==> src/rtl/alu_req_serializer.sv <==
`default_nettype none
// ============================================================================
// Module   : alu_req_serializer
// Brief    : Buffers ALU requests in a 2-deep FIFO and issues each one as a
//            two-phase serial opcode/operand transaction, then holds the response.
// Revision : 1.0
// ============================================================================
module alu_req_serializer #(
    parameter int DATA_WIDTH = 8,
    parameter int TIMEOUT    = 8
) (
    input  logic                  clk,
    input  logic                  reset,
    input  logic                  req_valid,
    output logic                  req_ready,
    input  logic [1:0]            req_op,
    input  logic [DATA_WIDTH-1:0] req_a,
    input  logic [DATA_WIDTH-1:0] req_b,
    output logic                  opcode_valid,
    output logic                  opcode,
    output logic [DATA_WIDTH-1:0] data,
    input  logic                  done,
    input  logic [DATA_WIDTH-1:0] result,
    input  logic                  overflow,
    output logic                  rsp_valid,
    input  logic                  rsp_ready,
    output logic [DATA_WIDTH-1:0] rsp_result,
    output logic                  rsp_overflow,
    output logic                  rsp_timeout,
    output logic                  proto_err
);

    localparam int         c_ENTRY_W = 2 + 2 * DATA_WIDTH;
    localparam logic [3:0] c_TIMEOUT = 4'(TIMEOUT);

    localparam logic [2:0] c_IDLE = 3'd0;
    localparam logic [2:0] c_OPA  = 3'd1;
    localparam logic [2:0] c_OPB  = 3'd2;
    localparam logic [2:0] c_WAIT = 3'd3;
    localparam logic [2:0] c_RESP = 3'd4;

    logic [c_ENTRY_W-1:0]  r_fifo [2];
    logic                  r_wr_ptr;
    logic                  r_rd_ptr;
    logic [1:0]            r_count;
    logic                  r_req_ready;

    logic [2:0]            r_state;
    logic [3:0]            r_wait_cnt;
    logic                  r_op_hi;
    logic [DATA_WIDTH-1:0] r_b;
    logic                  r_opcode_valid;
    logic                  r_opcode;
    logic [DATA_WIDTH-1:0] r_data;
    logic                  r_rsp_valid;
    logic [DATA_WIDTH-1:0] r_rsp_result;
    logic                  r_rsp_overflow;
    logic                  r_rsp_timeout;
    logic                  r_proto_err;

    logic                  w_push;
    logic                  w_pop;
    logic [1:0]            w_count_next;
    logic [c_ENTRY_W-1:0]  w_head;
    logic [1:0]            w_head_op;
    logic [DATA_WIDTH-1:0] w_head_a;
    logic [DATA_WIDTH-1:0] w_head_b;

    assign w_push    = req_valid & r_req_ready;
    // A new transaction may start from IDLE, or straight out of RESP as the response is taken.
    assign w_pop     = (r_count != 2'd0) &&
                       ((r_state == c_IDLE) || ((r_state == c_RESP) && rsp_ready));
    assign w_head    = r_fifo[r_rd_ptr];
    assign w_head_op = w_head[c_ENTRY_W-1 -: 2];
    assign w_head_a  = w_head[2*DATA_WIDTH-1 -: DATA_WIDTH];
    assign w_head_b  = w_head[DATA_WIDTH-1:0];

    always_comb begin
        w_count_next = r_count;
        case ({w_push, w_pop})
            2'b10:   w_count_next = r_count + 2'd1;
            2'b01:   w_count_next = r_count - 2'd1;
            default: w_count_next = r_count;
        endcase
    end

    always_ff @(posedge clk or posedge reset) begin
        if (reset) begin
            for (int i = 0; i < 2; i++) begin
                r_fifo[i] <= '0;
            end
            r_wr_ptr    <= 1'b0;
            r_rd_ptr    <= 1'b0;
            r_count     <= 2'd0;
            r_req_ready <= 1'b0;
        end else begin
            if (w_push) begin
                r_fifo[r_wr_ptr] <= {req_op, req_a, req_b};
                r_wr_ptr         <= ~r_wr_ptr;
            end
            if (w_pop) begin
                r_rd_ptr <= ~r_rd_ptr;
            end
            r_count     <= w_count_next;
            r_req_ready <= (w_count_next != 2'd2);
        end
    end

    always_ff @(posedge clk or posedge reset) begin
        if (reset) begin
            r_state        <= c_IDLE;
            r_wait_cnt     <= 4'd0;
            r_op_hi        <= 1'b0;
            r_b            <= '0;
            r_opcode_valid <= 1'b0;
            r_opcode       <= 1'b0;
            r_data         <= '0;
            r_rsp_valid    <= 1'b0;
            r_rsp_result   <= '0;
            r_rsp_overflow <= 1'b0;
            r_rsp_timeout  <= 1'b0;
            r_proto_err    <= 1'b0;
        end else begin
            if (done && (r_state != c_WAIT)) begin
                r_proto_err <= 1'b1;
            end
            case (r_state)
                c_IDLE: begin
                    r_state <= c_IDLE;
                end
                c_OPA: begin
                    r_state  <= c_OPB;
                    r_opcode <= r_op_hi;
                    r_data   <= r_b;
                end
                c_OPB: begin
                    r_state        <= c_WAIT;
                    r_opcode_valid <= 1'b0;
                    r_opcode       <= 1'b0;
                    r_data         <= '0;
                    r_wait_cnt     <= 4'd1;
                end
                c_WAIT: begin
                    if (done) begin
                        r_state        <= c_RESP;
                        r_wait_cnt     <= 4'd0;
                        r_rsp_valid    <= 1'b1;
                        r_rsp_result   <= result;
                        r_rsp_overflow <= overflow;
                        r_rsp_timeout  <= 1'b0;
                    end else if (r_wait_cnt == c_TIMEOUT) begin
                        r_state        <= c_RESP;
                        r_wait_cnt     <= 4'd0;
                        r_rsp_valid    <= 1'b1;
                        r_rsp_result   <= '0;
                        r_rsp_overflow <= 1'b0;
                        r_rsp_timeout  <= 1'b1;
                    end else begin
                        r_wait_cnt <= r_wait_cnt + 4'd1;
                    end
                end
                c_RESP: begin
                    if (rsp_ready) begin
                        r_state        <= c_IDLE;
                        r_rsp_valid    <= 1'b0;
                        r_rsp_result   <= '0;
                        r_rsp_overflow <= 1'b0;
                        r_rsp_timeout  <= 1'b0;
                    end
                end
                default: begin
                    r_state <= c_IDLE;
                end
            endcase
            // Starting a transaction overrides the per-state next-state above.
            if (w_pop) begin
                r_state        <= c_OPA;
                r_opcode_valid <= 1'b1;
                r_opcode       <= w_head_op[0];
                r_data         <= w_head_a;
                r_op_hi        <= w_head_op[1];
                r_b            <= w_head_b;
            end
        end
    end

    assign req_ready    = r_req_ready;
    assign opcode_valid = r_opcode_valid;
    assign opcode       = r_opcode;
    assign data         = r_data;
    assign rsp_valid    = r_rsp_valid;
    assign rsp_result   = r_rsp_result;
    assign rsp_overflow = r_rsp_overflow;
    assign rsp_timeout  = r_rsp_timeout;
    assign proto_err    = r_proto_err;

endmodule
`default_nettype wire
==> config.mk <==
export PLATFORM = ihp-sg13g2
export DESIGN_NAME = alu_req_serializer
export DESIGN_NICKNAME = d
export VERILOG_FILES = /design/src/rtl/alu_req_serializer.sv
export SDC_FILE = /design/constraint.sdc
export NUM_CORES = 1
export LEC_CHECK = 0
export ABC_CLOCK_PERIOD_IN_PS = 2600
export BUFFER_PORTS_ARGS = -buffer_cell sg13g2_buf_1
export CELL_PAD_IN_SITES_DETAIL_PLACEMENT = 0
export CELL_PAD_IN_SITES_GLOBAL_PLACEMENT = 1
export CORE_MARGIN = 35
export CORE_UTILIZATION = 49
export DETAILED_ROUTE_END_ITERATION = 10
export PLACE_DENSITY = 0.92
export SETUP_SLACK_MARGIN = 0.05
export SYNTH_ARGS = -nofsm -noshare
export SYNTH_HDL_FRONTEND = slang
export SYNTH_SLANG_ARGS = --single-unit
==> constraint.sdc <==
create_clock -name clk -period 2.6 [get_ports clk]
set_input_delay 0.26 -clock clk [delete_from_list [all_inputs] [get_ports clk]]
set_output_delay 0.26 -clock clk [all_outputs]
set_load 0.02 [all_outputs]
# Yosys cells after proc, flatten, opt, wreduce, memory -nomap -nowiden

Cells that the tools add are included.

Bits in registers: 79
Bits in latches: 0
Memory bits (writable): 0
Bits in read-only memories: 0
Input port bits: 32
Output and inout bits: 23
Logic and storage cells: 89
Memories kept: 0

Add/sub/neg operators: 3
$mul: 0
Divide/modulo/power cells: 0
Magnitude comparators: 3
Equality and inequality tests: 13
Shifts and indexed selects: 0
Muxes and demuxes: 34
Bitwise gates (word level): 5
Reductions and logical operators: 13

Operator list:

| cell                | number |
|---|---|
| $mux 18             | 4 |
| $bwmux 36           | 1 |
| $mux 8              | 4 |
| $pmux 8 s2          | 2 |
| $demux 18 s1        | 1 |
| $mux 3              | 4 |
| $pmux 3 s4          | 1 |
| $mux 1              | 9 |
| $mux 4              | 2 |
| $pmux 1 s2          | 4 |
| $pmux 4 s2          | 1 |
| $reduce_bool 2->1   | 4 |
| $eq 3x2->1 const B  | 2 |
| $ne 3x3->1 const B  | 2 |
| $add 4x1->4 const B | 1 |
| $eq 4x4->1 const B  | 1 |
| $ge 2x2->1 const B  | 2 |
| $logic_and 1x1->1   | 4 |
| $ne 2x2->1 const B  | 2 |
| $ne 4x4->1 const B  | 1 |
| $not 1->2           | 2 |
| $pmux 2 s2          | 1 |
| $eq 3x1->1 const B  | 1 |
| $eq 3x3->1 const B  | 1 |
| other kinds (13)    | 14 |

# Logic depth before layout (Yosys ltp)

Gate-level depths: netlist of the first run.

Word-level depth: 7
Gate-level depth with buffers: 7
Mapped depth without buffers: 4

# Worst setup path after synthesis of the first run

OpenSTA, ideal clock, no wires.

Path type: reg2reg
From: register r_req_ready, in the netlist req_ready
To: register r_fifo[18] in the netlist's numbering
Setup time: 0.122 ns
Arrival: 0.931 ns
Data required time: 2.478 ns
Setup slack: 1.547 ns
Stages on the path, launching flop included: 6
Buffers on the path: 2
Clock period less this slack: 1.053 ns
Path through: dfrbpq_1 -> nand2_1 -> nor2_1 -> buf_2 -> buf_2 -> mux2_1

Cells in the longest elaborated chain, start to end: 1

Ends and longest elaborated chain:

| what                            | line | text |
|---|---|---|
| from (decl)                     | 46   | `logic r_req_ready;` |
| from (signal assigned)          | 105  | `r_req_ready <= (w_count_next != 2'd2);` |
| $and 1x1->1                     | 69   | `assign w_push = req_valid & r_req_ready;` |
| to (signal, indexed assignment) | 98   | `r_fifo[r_wr_ptr] <= {req_op, req_a, req_b};` |
| to (decl)                       | 42   | `logic [c_ENTRY_W-1:0] r_fifo [2];` |

No other way between the ends.
A chain may end at the register's enable or synchronous reset.

# Final worst setup path of the first run

From: register r_state[2]
To: register r_rsp_result[0], in the netlist rsp_result[0]

Cells in the longest elaborated chain, start to end: 3
Elaborated cells between the ends (all ways): 7
Those cells by class: 4 x eq/ne; 1 x mux; 2 x reduce/logical

Ends and longest elaborated chain:

| what                                         | line | text |
|---|---|---|
| from (decl)                                  | 48   | `logic [2:0] r_state;` |
| from (signal assigned)                       | 111  | `r_state <= c_IDLE;` |
| from (signal assigned)                       | 129  | `r_state <= c_IDLE;` |
| from (signal assigned)                       | 132  | `r_state <= c_OPB;` |
| $eq 3x2->1 or $eq 3x3->1 (tied branches)     | 127  | `case (r_state)` |
| $ne 3x3->1 (no line) (tied with other cells) | --   |  |
| $reduce_and 3->1 (no line)                   | --   |  |
| to (signal assigned)                         | 148  | `r_rsp_result <= result;` |
| to (decl)                                    | 56   | `logic [DATA_WIDTH-1:0] r_rsp_result;` |

Several ways; a longest one is shown, not always the timed one.

==> impl_metrics.json, run 1 <==
{
  "antenna_found_initial": 0,
  "yosysUniqueCellTypes": 26,
  "grt_pass1_vias": 2571,
  "setup_violations": 0,
  "tns_ns": 0,
  "period_needed_ns": 1.41,
  "drv_fanout": 1,
  "endpoint_kind": "flip-flop",
  "p_per_area_mw_per_mm2": 627,
  "fin_nets": 428,
  "die_h_um": 184,
  "final_util_pct": 58.0,
  "timing.fmax_mhz": 709,
  "synth_fp_nets": 339,
  "cts_root_buffer": "buf_4",
  "required_ns": 2.81,
  "switching_share_pct": 24.5,
  "grt_max_degree": 17,
  "ys_ff_latch": 79,
  "place_area_sq_mm": 0.00686,
  "timing.slew.headroom_pct": 86.5,
  "hpwl_um": 9040,
  "die_w_um": 184,
  "row_count": 29,
  "grt_pass1_wl_um": 17600,
  "nWellTaps": 0,
  "ir_drop_v": 0.00608,
  "cts_resized": 0,
  "path_max_fanout": 8,
  "path_class": "reg -> reg",
  "fillers": 632,
  "status": "finished, violations left",
  "cp.arrival_ns": 1.63,
  "cts-buffers-inserted": 17,
  "fin_skew_ns": 0.00427,
  "cts_tree": "done",
  "drt-initial-drc-count": 78,
  "start_util_pct": 51.2,
  "syn_area_per_cell_sq_um": 20.9,
  "ys_seq_area_share_pct": 60.3,
  "area_delta_synth_final_pct": 13.1,
  "antennaDiodeCount": 0,
  "drive_gt1_share_pct": 5.06,
  "cts.sinks": 79,
  "hold_violations": 0,
  "cts_hold_buffers": 0,
  "core_sq_mm": 0.0125,
  "p_int_uw": 3440,
  "leakage_uw": 0.378,
  "portBuffers": 54,
  "drv_cap": 0,
  "hp-class": "in -> reg",
  "synth_cells": 307,
  "globalplace.congestion": 0.497,
  "switchingPower_uw": 1110,
  "drtPass1Iterations": 4,
  "final_area_sq_mm": 0.00726,
  "overflow": 0,
  "ys.warnings.count": 1,
  "insertion_delay_ns": 0.33,
  "routed_wirelength_um": 11300,
  "cts_max_level": 4,
  "clkTransAtPathRegs_ns": 0.03,
  "vias": 2446,
  "viasPerCell": 6.19,
  "period_share_pct": 54.3,
  "start_kind": "flip-flop",
  "ff2ff_setup_slack_ns": 1.19,
  "cts_buffer_depth": 2,
  "remaining_drc_errors": 0,
  "grt_setup_unrepaired": "no",
  "cts_setup_buffers": 0,
  "violations": "fanout limit",
  "ios": 55,
  "power_frac_clock_pct": 16.6,
  "grt_use_total_pct": 4.68,
  "seqPwrFrac_pct": 57.0,
  "p_comb_share_pct": 26.4,
  "syn_area_sq_mm": 0.00642,
  "antenna_left": 0,
  "wl_per_cell_um": 28.6,
  "tightest_slew_ns": 0.340,
  "drv_slew": 0,
  "design.die.area_sq_mm": 0.0340
}
[worst max-delay path, stage by stage (launching register included)]
cell and delay [ns]:
dfrbpq_1 0.21, buf_1 0.15, nand3b_1 0.11, buf_1 0.17
nor2_2 0.10, a22oi_1 0.13, buf_1 0.23, mux2_1 0.20
[power groups by stage]
| stage | sequential, uW | combinational (uW) | clock, uW |
|---|---|---|---|
| detailed placement | 2610 | 1210 | 0 |
| global route | 2640 | 1330 | 814 |
| CTS | 2600 | 1220 | 766 |
| floorplan | 2610 | 913 | 0 |
| finish | 2600 | 1200 | 755 |
| global placement | 2590 | 1160 | 0 |
[layout make-up]
cell class,count,area (sq um),area share (%)
repair buffers,86,626,8.63
clock buffers,17,392,5.40
flip-flops and latches,79,3870,53.3
inverters,7,38.1,0.525
multi-input cells,205,2330,32.0
clock inverters,1,5.44,0.0750
[logic make-up after synthesis]
| logic type | count (synthesis) | share of synthesized area [%] |
|---|---|---|
| buffers and inverters | 23 | 3.45 |
| DFF | 79 | 60.3 |
| xor gates and xnor gates | 5 | 1.13 |
| and+or+nand+nor | 88 | 12.2 |
| AOI/OAI and AO/OA | 67 | 10.2 |
| muxes | 45 | 12.7 |
[sequential cells by signal, summed over array words and instances, names as in the netlist, 2 cells and up]
| signal | cells |
|---|---|
| r_wait_cnt | 4 |
| r_b | 8 |
| data | 8 |
| r_fifo | 36 |
| r_count | 2 |
| rsp_result | 8 |
| r_state | 3 |
[cells in the mapped netlist, drive strengths merged]
master  count  area, sq um
buf        16          183
and3        1         12.7
nand4       1         10.9
nand3b      3         38.1
a21o       10          127
a21oi      26          236
o21ai      28          254
nand2b      6         54.4
nand3      13          118
and2        9         81.6
nand2      19          138
mux2       45          816
nor4        1         10.9
inv         7         38.1
xnor2       5         72.6
dfrbpq     79         3870
nor2        8         65.3
nor3        4         36.3
a221oi      2         29.0
a22oi       1         10.8
or4         1         14.5
nor2b      22          200
[placed cells by master, fill, tap and decap left out, types with 3 or more instances in the layout]
cell and n:
buf_1 85, dfrbpq_1 79, mux2_1 45, o21ai_1 28, a21oi_1 26, nor2b_1 22
nand2_1 19, buf_8 16, nand3_1 13, a21o_1 10, and2_1 9, inv_1 8
nor2_1 6, nand2b_1 6, xnor2_1 5, nor3_1 4, nand3b_1 3
[final timing paths]
| path | start | to | cells past startpoint |
|---|---|---|---|
| setup / recovery | r_state[2] | rsp_result[0] | 7 |
| hold / removal | req_b[3] | r_fifo[3] | 2 |
| setup reg to reg | r_state[2] | rsp_result[0] | 7 |
| hold reg to reg | proto_err | proto_err | 1 |
| max in group asynchronous | reset | r_fifo[11] | 5 |
| min in group asynchronous | reset | r_fifo[2] | 2 |
[metrics by stage]
stage / worst slack, ns / instances / hold WS, ns / total power, uW
global placement: 1.23 / 377 / 0.272 / 3750
global route: 1.09 / 395 / 0.0996 / 4790
detailed placement: 1.16 / 377 / 0.276 / 3820
CTS: 1.20 / 395 / 0.116 / 4580
floorplan: 0.761 / 307 / 0.263 / 3520
finish: 1.19 / 395 / 0.126 / 4550
[per-layer routing]
metal	track usage [%]	up-vias	routed length, um
Metal3	6.94	29	4700
Metal4	0	2	140
Metal1	-	1305	-
Metal2	12.4	1110	6450
Metal5	0	-	9
No activity file was read; power rests on OpenSTA's default activity.
==> inputs of run 2 (changes only) <==
Settings changed: ABC_CLOCK_PERIOD_IN_PS 2600 to 1400, CORE_UTILIZATION 49 to 47, PLACE_DENSITY 0.92 to 0.89.
Clock period 2.6 ns to 1.4 ns, I/O delays scaled along.
==> run 2 against run 1 <==
  * Sequential power rose by 85%
  * Clock power rose by 85%
  * Core utilization fell by 0.067 points
  * Worst setup slack got worse by 1.0 ns
  * Highest routed layer is now Metal4
  * Critical path depth fell by 2
  * Critical path type unchanged
  * The run still ends with fanout limit unresolved
==> impl_metrics.json, run 2 (synthesis gave the netlist of run 1 again) <==
{
  "portBuffers": 54,
  "clkTransAtPathRegs_ns": 0.03,
  "final_util_pct": 57.9,
  "grt_pass1_wl_um": 16400,
  "overflow": 0,
  "cp.arrival_ns": 1.44,
  "cts_root_buffer": "buf_4",
  "path_max_fanout": 8,
  "design.die.area_sq_mm": 0.0349,
  "ios": 55,
  "wl_per_cell_um": 25.5,
  "row_count": 30,
  "drt-initial-drc-count": 76,
  "period_share_pct": 87.6,
  "regToRegStartpoint": "r_state[1]",
  "antenna_left": 0,
  "hp-start": "req_a[2]",
  "cts.sinks": 79,
  "regArea_sq_mm": 0.00387,
  "tightest_slew_ns": 0.391,
  "antennaDiodeCount": 0,
  "setup_violations": 0,
  "tns_ns": 0,
  "die_h_um": 187,
  "cts_max_level": 4,
  "layout_common_cells": "buf_1 (90), dfrbpq_1 (79), mux2_1 (45)",
  "required_ns": 1.62,
  "drv_fanout": 1,
  "dr_wl_metal4_um": 197,
  "grt_setup_unrepaired": "no",
  "fin_skew_ns": 0.00534,
  "cts_tree": "done",
  "cts-buffers-inserted": 17,
  "status": "finished, violations left",
  "timing.fmax_mhz": 816,
  "core_sq_mm": 0.0132,
  "reg2reg_depth": 5,
  "fillers": 671,
  "drv_cap": 0,
  "cts_buffer_depth": 2,
  "grt_max_degree": 17,
  "drive_gt1_share_pct": 6.38,
  "globalplace.congestion": 0.486,
  "die_w_um": 187,
  "vias": 2454,
  "ir_drop_v": 0.0116,
  "hpwl_um": 8670,
  "area_delta_synth_final_pct": 19.3,
  "largest_reg_flops": 36,
  "layout_commonest_cell": "buf_1",
  "wl_metal3_um": 4680,
  "cts_resized": 0,
  "remaining_drc_errors": 0,
  "start_kind": "flip-flop",
  "antenna_found_initial": 0,
  "hold_violations": 0,
  "viasPerCell": 5.80,
  "whs_path_depth": 2,
  "largest_register": "r_fifo",
  "min_to": "r_fifo[10]",
  "nWellTaps": 0,
  "leakage_uw": 0.401,
  "grt_use_total_pct": 4.33,
  "hp-class": "in -> reg",
  "routed_wirelength_um": 10800,
  "timing.slew.headroom_pct": 84.4,
  "drtPass1Iterations": 4,
  "fin_nets": 456,
  "violations": "fanout limit",
  "multiInputGateArea_sq_mm": 0.00233,
  "period_needed_ns": 1.23,
  "r2r_end": "rsp_result[7]",
  "insertion_delay_ns": 0.34,
  "grt_pass1_vias": 2597,
  "ff2ff_setup_slack_ns": 0.17,
  "drv_slew": 0,
  "wl_metal2_um": 5900,
  "endpoint_kind": "flip-flop",
  "worstSetupStartpoint": "r_state[1]",
  "start_util_pct": 48.5,
  "p_per_area_mw_per_mm2": 1110,
  "path_class": "reg -> reg"
}
[run 2: layout make-up]
| class | count | share of cell area (%) |
|---|---|---|
| inverters | 7 | 0.521 |
| repair buffers | 114 | 13.4 |
| flip-flops and latches | 79 | 50.5 |
| multi-input cells | 205 | 30.4 |
| clock inverters | 1 | 0.0711 |
| clock buffers | 17 | 5.12 |
[run 2: what timing repair did]
item / 4_1_cts / 5_1_grt
hold endpoints to repair: 21 / 7
hold buffers: 12 / 5
setup buffers: 0 / 0
[run 2: power breakdown]
group	switching [uW]	internal, uW
sequential	362	4440
clock	541	863
combinational	1100	1170
[run 2: per-layer routing]
layer	share of wire [%]	up-vias	track usage, %
Metal4	1.8	0	0.115
Metal2	55	1063	10.8
Metal5	0	-	0
Metal3	43	24	6.84
Metal1	-	1367	-
[run 2: critical path: stages (launching register included)]
cell and delay, ns:
dfrbpq_1 0.23, nor2_2 0.14, nand3_1 0.16, a22oi_1 0.15, buf_1 0.23, mux2_1 0.21
[run 2: worst max-delay path by stage]
stage	cells after the start	slack (ns)	to
after global placement	5	0.24	rsp_result[1]
after global routing	5	0.08	rsp_result[3]
after CTS	5	0.17	rsp_result[7]
after detailed placement	5	0.18	rsp_result[0]
after floorplan	5	0.35	r_fifo[18]
final	5	0.17	rsp_result[7]
[run 2: stage by stage]
stage,hold WS [ns],instances,area [sq um],power (uW),setup WS [ns]
after global routing,0.00330,423,7660,8920,0.0845
final,0.0190,423,7660,8470,0.174
after CTS,0.000353,418,7580,8540,0.175
after global placement,0.272,388,6980,7030,0.236
after floorplan,0.263,307,6420,6530,0.347
after detailed placement,0.277,388,6980,7110,0.185
